**src/rtl/c2q_pkg.sv**
```systemverilog
// c2q_pkg: FSM states, default command record and sizing helper shared by the C2 request queue.
package c2q_pkg;

    typedef enum logic [1:0] {
        WAIT_RST,
        IDLE,
        REQ,
        RDDATA
    } c2q_state_t;

    // Record at the default 4-bit address / 8-bit data widths; the top rebuilds it at its own widths.
    typedef struct packed {
        logic       rd_not_write;
        logic [3:0] addr;
        logic [7:0] wrdata;
    } c2q_cmd_t;

    function automatic int count_width(input int depth);
        return $clog2(depth) + 1;
    endfunction

endpackage

```
**src/rtl/c2q_fifo.sv**
```systemverilog
// c2q_fifo: synchronous command FIFO with registered count; DEPTH must be a power of two.
module c2q_fifo
    import c2q_pkg::*;
#(
    parameter type T = c2q_cmd_t,
    parameter int DEPTH = 4,
    localparam int CW = count_width(DEPTH)
) (
    input  logic          clk,
    input  logic          rst,
    input  logic          push,
    input  logic          pop,
    input  T              din,
    output T              dout,
    output logic          full,
    output logic          empty,
    output logic [CW-1:0] count
);

    localparam int PW = $clog2(DEPTH);

    T mem [DEPTH];
    logic [PW-1:0] wr_ptr;
    logic [PW-1:0] rd_ptr;

    always_ff @(posedge clk) begin
        if (push) mem[wr_ptr] <= din;
    end

    // Pointers wrap naturally because DEPTH is a power of two.
    always_ff @(posedge clk) begin
        if (rst) begin
            wr_ptr <= '0;
            rd_ptr <= '0;
            count  <= '0;
        end else begin
            wr_ptr <= wr_ptr + PW'(push);
            rd_ptr <= rd_ptr + PW'(pop);
            count  <= count + CW'(push) - CW'(pop);
        end
    end

    assign dout  = mem[rd_ptr];
    assign full  = count == CW'(DEPTH);
    assign empty = count == '0;

endmodule

```
**src/rtl/c2_request_queue.sv**
```systemverilog
// c2_request_queue: buffers master commands and issues them one at a time on the arbiter C2 port.
// Define C2Q_TIMEOUT_EN to abort requests left unacknowledged for G_TIMEOUT cycles (adds TIMEOUT_ERR).
module c2_request_queue
    import c2q_pkg::*;
#(
    parameter int G_ADDR_WIDTH      = 4,
    parameter int G_DATA_WIDTH      = 8,
    parameter int G_REGISTERED_DATA = 0,
    parameter int G_FIFO_DEPTH      = 4,
    parameter int G_TIMEOUT         = 15
) (
    input  logic                    CLOCK,
    input  logic                    RST,
    input  logic                    RST_DONE,
    input  logic                    CMD_VALID,
    output logic                    CMD_READY,
    input  logic                    CMD_RD_NOT_WRITE,
    input  logic [G_ADDR_WIDTH-1:0] CMD_ADDR,
    input  logic [G_DATA_WIDTH-1:0] CMD_WRDATA,
    output logic                    REQUEST_C2,
    output logic                    RD_NOT_WRITE_C2,
    output logic [G_ADDR_WIDTH-1:0] ADDR_C2,
    output logic [G_DATA_WIDTH-1:0] DATAIN_C2,
    input  logic                    ACK_C2,
    input  logic [G_DATA_WIDTH-1:0] DATAOUT_C2,
    output logic                    RSP_VALID,
    output logic [G_DATA_WIDTH-1:0] RSP_DATA,
    output logic [G_ADDR_WIDTH-1:0] RSP_ADDR,
    output logic                    WR_DONE,
`ifdef C2Q_TIMEOUT_EN
    output logic                    TIMEOUT_ERR,
`endif
    output logic                    BUSY
);

    localparam int CW = count_width(G_FIFO_DEPTH);

    typedef struct packed {
        logic                    rd_not_write;
        logic [G_ADDR_WIDTH-1:0] addr;
        logic [G_DATA_WIDTH-1:0] wrdata;
    } cmd_t;

    if (G_FIFO_DEPTH < 2 || (G_FIFO_DEPTH & (G_FIFO_DEPTH - 1)) != 0 || G_TIMEOUT < 1) begin : g_bad_params
        $error("c2_request_queue: G_FIFO_DEPTH must be a power of two >= 2 and G_TIMEOUT >= 1");
    end

    c2q_state_t    state;
    c2q_state_t    state_n;
    cmd_t          cmd;
    cmd_t          head;
    logic          push;
    logic          pop;
    logic          full;
    logic          empty;
    logic          ack_req;
    logic          rsp_load;
    logic          tmo;
    logic [CW-1:0] count;

    assign cmd       = {CMD_RD_NOT_WRITE, CMD_ADDR, CMD_WRDATA};
    assign CMD_READY = !full && !RST;
    assign push      = CMD_VALID && CMD_READY;
    assign pop       = state == IDLE && !empty;
    assign ack_req   = state == REQ && ACK_C2;
    assign rsp_load  = state == RDDATA || (ack_req && RD_NOT_WRITE_C2 && G_REGISTERED_DATA == 0);
    assign BUSY      = count != '0 || (state != IDLE && state != WAIT_RST);

    c2q_fifo #(
        .T     (cmd_t),
        .DEPTH (G_FIFO_DEPTH)
    ) u_fifo (
        .clk   (CLOCK),
        .rst   (RST),
        .push  (push),
        .pop   (pop),
        .din   (cmd),
        .dout  (head),
        .full  (full),
        .empty (empty),
        .count (count)
    );

`ifdef C2Q_TIMEOUT_EN
    localparam int TW = $clog2(G_TIMEOUT + 1);
    logic [TW-1:0] tcnt;
    // An ACK in the terminal-count cycle takes priority over the abort.
    assign tmo = state == REQ && !ACK_C2 && tcnt == TW'(G_TIMEOUT - 1);
    always_ff @(posedge CLOCK) begin
        tcnt        <= (RST || state != REQ) ? '0 : tcnt + TW'(1);
        TIMEOUT_ERR <= !RST && tmo;
    end
`else
    assign tmo = 1'b0;
`endif

    always_ff @(posedge CLOCK) begin
        state <= RST ? WAIT_RST : state_n;
    end

    always_comb begin
        state_n = state;
        case (state)
            WAIT_RST: state_n = RST_DONE ? IDLE : WAIT_RST;
            IDLE:     state_n = empty ? IDLE : REQ;
            REQ:      state_n = ACK_C2 ? ((RD_NOT_WRITE_C2 && G_REGISTERED_DATA != 0) ? RDDATA : IDLE)
                                       : (tmo ? IDLE : REQ);
            default:  state_n = IDLE;
        endcase
    end

    always_ff @(posedge CLOCK) begin
        if (RST) begin
            REQUEST_C2      <= 1'b0;
            RD_NOT_WRITE_C2 <= 1'b0;
            ADDR_C2         <= '0;
            DATAIN_C2       <= '0;
            RSP_VALID       <= 1'b0;
            RSP_DATA        <= '0;
            RSP_ADDR        <= '0;
            WR_DONE         <= 1'b0;
        end else begin
            RSP_VALID <= rsp_load;
            WR_DONE   <= ack_req && !RD_NOT_WRITE_C2;
            if (pop) begin
                REQUEST_C2      <= 1'b1;
                RD_NOT_WRITE_C2 <= head.rd_not_write;
                ADDR_C2         <= head.addr;
                DATAIN_C2       <= head.wrdata;
            end else if (ack_req || tmo) begin
                REQUEST_C2 <= 1'b0;
            end
            if (rsp_load) begin
                RSP_DATA <= DATAOUT_C2;
                RSP_ADDR <= ADDR_C2;
            end
        end
    end

endmodule
```
**config.mk**
```make
export PLATFORM = ihp-sg13g2
export DESIGN_NAME = c2_request_queue
export DESIGN_NICKNAME = d
export VERILOG_FILES = /design/src/rtl/c2q_pkg.sv /design/src/rtl/c2q_fifo.sv /design/src/rtl/c2_request_queue.sv
export SDC_FILE = /design/constraint.sdc
export NUM_CORES = 1
export LEC_CHECK = 0
export CAP_MARGIN = 10
export CELL_PAD_IN_SITES_DETAIL_PLACEMENT = 1
export CELL_PAD_IN_SITES_GLOBAL_PLACEMENT = 1
export CORE_MARGIN = 24
export CORE_UTILIZATION = 35
export CTS_CLUSTER_DIAMETER = 80
export DETAILED_ROUTE_END_ITERATION = 7
export DONT_BUFFER_PORTS = 1
export GPL_ROUTABILITY_DRIVEN = 1
export PLACE_DENSITY = 0.69
export SETUP_SLACK_MARGIN = 0.3
export SLEW_MARGIN = 20
export SYNTH_ARGS = -nofsm -noshare
export SYNTH_HDL_FRONTEND = slang
export SYNTH_SLANG_ARGS = --single-unit
export TNS_END_PERCENT = 1
```
**constraint.sdc**
```tcl
create_clock -name CLOCK -period 3.2 [get_ports CLOCK]
set_input_delay 0.64 -clock CLOCK [delete_from_list [all_inputs] [get_ports CLOCK]]
set_output_delay 0.64 -clock CLOCK [all_outputs]
set_load 0.005 [all_outputs]
```
==> results.cfg, run 1 <==
[layout]
layout_common_cells = dfrbpq_1 (89), tiehi (89), mux2_1 (53)
fillCellCount = 1298
ff_latch_area_um2 = 4360
num-nets-final = 429
multi_input_area_um2 = 2660
final_layout_size_suffix_gt1_frac = 0.0564
fin_cells = 408
postLayoutCoreUtil = 0.422
syn_to_final_growth_pct = 15.7
diodes = 0

[critical_path]
critPathTopFamily = simple AND/OR/NAND/NOR gates
cp_max_fo = 8
cp.required_ns = 3.37
reg2reg_from = u_fifo.count[1]
r2r-end = u_fifo.mem[3][6]
end_kind = register
path_class = reg2reg
max_stage_delay_ns = 0.53
startpoint_type = register
crit_chain = nor2_2 > a21oi_2 > nand4_1 > buf_1 > mux2_1
cp.buffers_inverters = 1
rr_worst_depth = 5
worstPathArrival_ns = 1.76
r2r_setup_slack_ns = 1.61
crit_path_top_delay_cell = nand4_1

[synthesis]
synth_cell_types = 32
netlist_instances = 302
yosysTopAreaCell = dfrbpq_1
synth_area_um2 = 7390
yosysTopAreaCellShare = 0.590
synthTopCellsByArea = dfrbpq_1 (59%), mux2_1 (13%), mux4_1 (6.7%)
synth-main-ff-cell = dfrbpq_1
syn_area_per_cell_um2 = 24.5
yosys_register_bits = 89
yosysWarnings = 1
synth_seq_area_share = 0.590

[outcome]
status = finished, violations left
violations = max-fanout violations

[die]
ios = 56
start_util = 0.365
chipWidth_um = 193
tap_cells = 0
die_area_um2 = 37400
rows = 37
die_h_um = 193
core-area_um2 = 20300

[timing]
fin_skew_ns = 0.00338
fmax_mhz = 629
drv_fanout = 1
hold_violations = 0
slew_viol_final = 0
tightest_slew_ns = 0.575
post-route-min-period_ns = 1.59
period_share = 0.497
tns_ns = 0
maxSlewHeadroom = 0.771
final-setup-viol-count = 0
grt_setup_unrepaired = no

[routing]
drt_iter0_markers = 86
drtAntennaViolNets = 0
dr.pass1.iters = 4
detail_route.wirelength_um = 12800
wire_per_inst_um = 31.4
vias = 2341
drc = 0
via_per_inst = 5.74

[pwr]
vdd_ir_drop_max_v = 0.00192
leakagePower_nw = 751
p_per_area_nw_per_um2 = 363

[cts]
cts_resized = 0
clk_pin_slew_worst_paths_ns = 0.03
clk_latency_ns = 0.29
htree_levels = 4
postCtsSetupRepairBufs = 0
cts_hold_repair.buffers = 0
cts-root-buf = buf_8
cts.sinks = 89
cts_tree = done
cts_buffers = 17
clockBufferDepth = 2

[global_routing]
antenna_found_initial = 0
first_global_vias = 2620
grt_overflow = 0
grt.total_usage = 0.0480
grt_max_degree = 29
grt_first_pass_wirelength_um = 19400

[job]
drv_cap = 0

[min_path]
min_from = RSP_DATA[7]
hold_depth = 2
hold_end = RSP_DATA[7]
hp-class = reg2reg

[placement]
hpwl_um = 9560
io_buffers = 0
place_congestion = 0.493
numPlacedInstances = 384
worst register-to-register path, delay by kind of cell (launching register included):
family	cells	stage delay [ns]
AO/OA/AOI/OAI	1	0.15
AND/OR/NAND/NOR	2	0.62
flip-flops	1	0.26
buffers and inverters	1	0.28
multiplexers	1	0.17
final cells by class:
class / instances / area share
clock buffer: 17 / 0.0876
multi-input combinational: 191 / 0.311
sequential: 89 / 0.510
tie: 89 / 0.0755
timing repair buffer: 13 / 0.0110
clock inverter: 7 / 0.00445
inverter: 2 / 0.00127
how the worst max path moves through the flow:
stage	startpoint	cells past startpoint	end
4_1_cts	u_fifo.count[1]	5	u_fifo.mem[3][6]
3_5_place_dp	RST	4	u_fifo.mem[3][6]
6_report	u_fifo.count[1]	5	u_fifo.mem[3][6]
2_1_floorplan	RST	2	CMD_READY
3_3_place_gp	RST	4	u_fifo.mem[3][5]
5_1_grt	u_fifo.count[1]	5	u_fifo.mem[3][6]
stage by stage:
step                worst slack, ns  instance area (um2)  hold slack [ns]  power, mW
floorplan                      1.77                 8030            0.269       1.98
global placement               1.30                 7770            0.303       2.01
detailed placement             1.24                 7770            0.309       2.02
CTS                            1.51                 8560            0.316       3.14
global route                   1.38                 8560            0.329       3.22
finish                         1.61                 8560            0.307       3.11
cell families (layout without fill, tap and decap cells):
group           after synthesis  count (layout)  share of synthesized area
compound gates               37              37                     0.0542
xor+xnor                      5               5                    0.00982
buf+inv                      21              39                     0.0498
flops                        89              89                      0.590
mux                          66              66                      0.197
other cells                   1              89                   0.000982
simple gates                 83              83                     0.0984
synthesized netlist by cell type, types with 3 or more instances:
cell,n
a21o_1,15
a21oi_1,18
and2_1,14
buf_1,6
buf_16,4
buf_2,3
buf_4,4
dfrbpq_1,89
mux2_1,53
mux4_1,13
nand2_1,28
nand2b_1,6
nand3_1,3
nand3b_1,4
nor2_1,10
nor2b_1,4
nor3_1,3
xnor2_1,3
report_power, final:
part	switching, mW	internal [mW]	total (mW)
clock	0.344	0.754	1.10
sequential	0.0666	1.73	1.80
combinational	0.0752	0.135	0.211
flip-flops by register name, summed over array words and instances, names as in the netlist:
register and count:
RSP_DATA 8, u_fifo.rd_ptr 2, DATAIN_C2 8, u_fifo.mem 52, REQUEST_C2 1, ADDR_C2 4
RSP_ADDR 4, u_fifo.wr_ptr 2, WR_DONE 1, state 2, RSP_VALID 1, u_fifo.count 3
RD_NOT_WRITE_C2 1
routing by layer:
metal   global-route usage  wire [um]  vias up
Metal1                   -          -     1268
Metal2               0.114       6670     1063
Metal3              0.0799       6000       10
Metal4             0.00180        126        0
Metal5                   0          0        -
Power figures use the tool's default switching activity.
==> run 2: changes to the inputs <==
Clock period 3.2 ns to 1.6 ns, I/O delays scaled along.
==> results.cfg, run 2 (synthesis gave the netlist of run 1 again) <==
[global_routing]
grt_max_degree = 29
antenna_found_initial = 0
grt_first_pass_wirelength_um = 19200
grt.total_usage = 0.0475
grt_overflow = 0
first_global_vias = 2573

[routing]
via_per_inst = 5.67
detail_route.wirelength_um = 12700
drc = 0
vias = 2332
drt_iter0_markers = 89
drtAntennaViolNets = 0
dr.pass1.iters = 4
wire_per_inst_um = 30.8

[die]
die_h_um = 193
rows = 37
start_util = 0.365
chipWidth_um = 193
core-area_um2 = 20300
tap_cells = 0
die_area_um2 = 37400
ios = 56

[cts]
clk_latency_ns = 0.30
clockBufferDepth = 2
cts-root-buf = buf_8
cts_buffers = 17
htree_levels = 4
clk_pin_slew_worst_paths_ns = 0.03
cts_hold_repair.buffers = 0
cts.sinks = 89
cts_tree = done

[outcome]
status = finished, violations left
violations = max-fanout violations

[layout]
largest-register = u_fifo.mem
final_layout_size_suffix_gt1_frac = 0.0803
fin_cells = 411
layout_common_cells = dfrbpq_1 (89), tiehi (89), mux2_1 (53)
largest_reg_flops = 52
num-nets-final = 432
top_regs = u_fifo.mem (52), DATAIN_C2 (8), RSP_DATA (8)
diodes = 0
syn_to_final_growth_pct = 16.6
final_area_um2 = 8620

[pwr]
vdd_ir_drop_max_v = 0.00449
p_per_area_nw_per_um2 = 724
total_power_mw = 6.24
p_switching_mw = 0.989
switching_share = 0.159
pwr-share-clk = 0.356
leakagePower_nw = 746
p_comb_frac = 0.068
p_int_mw = 5.25
p_seq_frac = 0.576

[placement]
hpwl_um = 9510
post_dp_cell_area_um2 = 7810
numPlacedInstances = 385
io_buffers = 0
place_congestion = 0.498

[critical_path]
end_kind = output port
path_class = reg2out
cp_max_fo = 8
max_stage_delay_ns = 0.19
crit_path_top_delay_cell = dfrbpq_1
cp.required_ns = 1.28
crit_chain = buf_1 > nor3_1 > nand2b_1
worstPathArrival_ns = 0.91
startpoint_type = register

[timing]
drv_fanout = 1
tightest_slew_ns = 0.392
fin_skew_ns = 0.0170
maxSlewHeadroom = 0.844
period_share = 0.770
final-setup-viol-count = 0
grt_setup_unrepaired = yes
tns_ns = 0
post-route-min-period_ns = 1.23
hold_violations = 0
slew_viol_final = 0
fmax_mhz = 811
whs_ns = 0.0707

[job]
drv_cap = 0

[min_path]
hp-class = in2reg
[run 2: worst paths after layout]
path                                        from          endpoint  slack, ns  depth (start not counted)
worst min-delay path                         RST       RSP_DATA[7]       0.07                          1
worst min register to register       RSP_DATA[7]       RSP_DATA[7]       0.31                          2
worst max register to register  u_fifo.wr_ptr[0]  u_fifo.mem[1][7]       0.37                          5
worst max-delay path             u_fifo.count[0]              BUSY       0.37                          3
[run 2: through the flow]
stage | util | worst slack (ns)
finish | 0.425 | 0.367
global route | 0.425 | 0.235
CTS | 0.424 | 0.293
detailed placement | 0.385 | 0.258
global placement | 0.385 | 0.271
floorplan | - | 0.495
[run 2: layout make-up]
| class | count | area, um2 |
|---|---|---|
| clock buffers | 17 | 749 |
| clock inverters | 7 | 38.1 |
| fillers | 1300 | 11700 |
| inverters | 2 | 10.9 |
| multi-input cells | 191 | 2660 |
| flip-flops and latches | 89 | 4360 |
| tie cells | 89 | 646 |
| repair buffers | 16 | 151 |
[run 2: power groups by stage]
stage / logic, mW / registers [mW] / clock network, mW
3_5_place_dp: 0.420 / 3.63 / 0
4_1_cts: 0.428 / 3.60 / 2.25
5_1_grt: 0.469 / 3.63 / 2.33
3_3_place_gp: 0.410 / 3.62 / 0
2_1_floorplan: 0.393 / 3.56 / 0
6_report: 0.423 / 3.59 / 2.22
[run 2: routing by layer]
metal / share of wire / track usage / routed length (um) / vias up
Metal1: - / - / - / 1272
Metal2: 0.54 / 0.113 / 6810 / 1060
Metal3: 0.46 / 0.0800 / 5860 / 0
Metal4: 0 / 0 / 0 / 0
Metal5: 0 / 0 / 0 / -
[run 2: worst max-delay path: cells and delay by family (launching register included)]
kind / cells / cell delay (ns)
buf+inv: 1 / 0.13
flops: 1 / 0.19
simple gates: 2 / 0.29
[run 2: what timing repair did]
action,4_1_cts,5_1_grt
endpoints found under the setup margin,14,30
endpoints found under the hold margin,0,0
cloned,0,0
pin swaps,1,1
gates resized for setup,2,1
setup buffers,0,2
==> run 3: changes to the inputs <==
Settings changed: PLACE_DENSITY 0.69 to 0.71.
Clock period 1.6 ns to 1.1 ns, I/O delays scaled along.
==> results.cfg, run 3 (synthesis gave the netlist of run 1 again) <==
[routing]
drc = 0
wire_per_inst_um = 31.2
wl_metal2_um = 7180
dr.pass1.iters = 4
vias = 2423
drt_iter0_markers = 81
detail_route.wirelength_um = 13600
wl_metal3_um = 6350
route.metal4.wl_um = 26
drtAntennaViolNets = 0
via_per_inst = 5.57

[die]
ios = 56
die_h_um = 193
rows = 37
chipWidth_um = 193
die_area_um2 = 37400
core-area_um2 = 20300
tap_cells = 0
start_util = 0.365

[cts]
clockBufferDepth = 2
cts-root-buf = buf_8
clk_latency_ns = 0.29
cts_tree = done
clk_pin_slew_worst_paths_ns = 0.03
cts_buffers = 17
htree_levels = 4
cts.sinks = 89

[critical_path]
path_class = reg2reg
worstSetupStartpoint = u_fifo.wr_ptr[0]
cp.required_ns = 1.27
cp_max_fo = 8
end_kind = register
startpoint_type = register
reg2reg_from = u_fifo.wr_ptr[0]
worstPathArrival_ns = 1.22

[timing]
maxSlewHeadroom = 0.906
post-route-min-period_ns = 1.05
grt_setup_unrepaired = yes
period_share = 0.953
fin_skew_ns = 0.00372
fmax_mhz = 954
tightest_slew_ns = 0.236
hold_violations = 0
final-setup-viol-count = 0
drv_fanout = 1
finalWorstSetupSlack_ns = 0.0513
slew_viol_final = 0

[global_routing]
first_global_vias = 2759
grt_max_degree = 22
grt_first_pass_wirelength_um = 20100
grt_overflow = 0
antenna_found_initial = 0
grt.total_usage = 0.0497

[layout]
final_layout_size_suffix_gt1_frac = 0.159
top_regs = u_fifo.mem (52), DATAIN_C2 (8), RSP_DATA (8)
num-nets-final = 456
diodes = 0
syn_to_final_growth_pct = 23.7
fin_cells = 435
fillCellCount = 1265
largest_reg_flops = 52
final_common_cell = tiehi
largest-register = u_fifo.mem
postLayoutCoreUtil = 0.451
layout_common_cells = tiehi (89), dfrbpq_1 (85), mux2_1 (53)
final_area_um2 = 9150

[placement]
dp_slack_ns = 0.0720
hpwl_um = 9820
place_congestion = 0.495
post_dp_cell_area_um2 = 7980
numPlacedInstances = 398
io_buffers = 0

[job]
drv_cap = 0

[pwr]
vdd_ir_drop_max_v = 0.0107
leakagePower_nw = 726
p_per_area_nw_per_um2 = 1000

[outcome]
violations = max-fanout violations
status = finished, violations left

[min_path]
hp-class = in2reg
min_from = DATAOUT_C2[5]
==> run 3: cell types whose count changed in the layout (fill, tap and decap cells not counted), moves of 3 or more <==
cell      previous run  this run
nor2b_2              1         4
buf_8                2        17
buf_2                6         9
buf_4                1         5
dfrbpq_2             0         4
nor2b_1              4         1
dfrbpq_1            89        85
==> run 3: worst paths after layout <==
| check | to | slack, ns | cells after the start |
|---|---|---|---|
| hold / removal | RSP_DATA[5] | 0.03 | 2 |
| setup / recovery | u_fifo.mem[1][3] | 0.05 | 5 |
| setup reg to reg | u_fifo.mem[1][3] | 0.05 | 5 |
| hold reg to reg | RSP_DATA[4] | 0.31 | 2 |
==> run 3: layout make-up <==
cell class | count | area, um2 | area share
sequential | 89 | 4370 | 0.477
multi-input combinational | 191 | 2710 | 0.297
clock buffer | 17 | 749 | 0.0819
tie | 89 | 646 | 0.0706
timing repair buffer | 40 | 622 | 0.0680
clock inverter | 7 | 38.1 | 0.00417
inverter | 2 | 10.9 | 0.00119
==> run 3: worst max-delay path, cell delays in order, from the launching register on <==
cell	delay [ns]
dfrbpq_1	0.26
nand3b_1	0.12
a21o_1	0.16
nor2_2	0.11
buf_8	0.12
mux2_1	0.16
==> run 3: repair_timing <==
action | 4_1_cts | 5_1_grt
setup buffers | 7 | 0
setup endpoints to repair | 89 | 91
hold buffers | 1 | 1
pin swaps | 1 | 11
gates resized for setup | 7 | 46
hold endpoints to repair | 21 | 1
==> run 3: layer usage <==
layer | global-route usage | part of all wire | vias up
Metal1 | - | - | 1324
Metal2 | 0.115 | 0.53 | 1091
Metal3 | 0.0869 | 0.47 | 8
Metal4 | 0 | 0.0019 | 0
Metal5 | 0 | 0 | -
==> run 3: report_power, final <==
group	internal [mW]	switching, mW	total, mW
sequential	5.04	0.181	5.22
combinational	0.477	0.266	0.744
clock	2.19	1.00	3.20
==> run 3: per-stage QoR <==
stage,hold WS (ns),power (mW),setup TNS [ns]
CTS,0.000303,9.18,0
finish,0.0276,9.16,0
global placement,0.289,5.88,0
floorplan,0.269,5.76,0
detailed placement,0.290,5.91,0
global route,0.00188,9.46,-0.0258
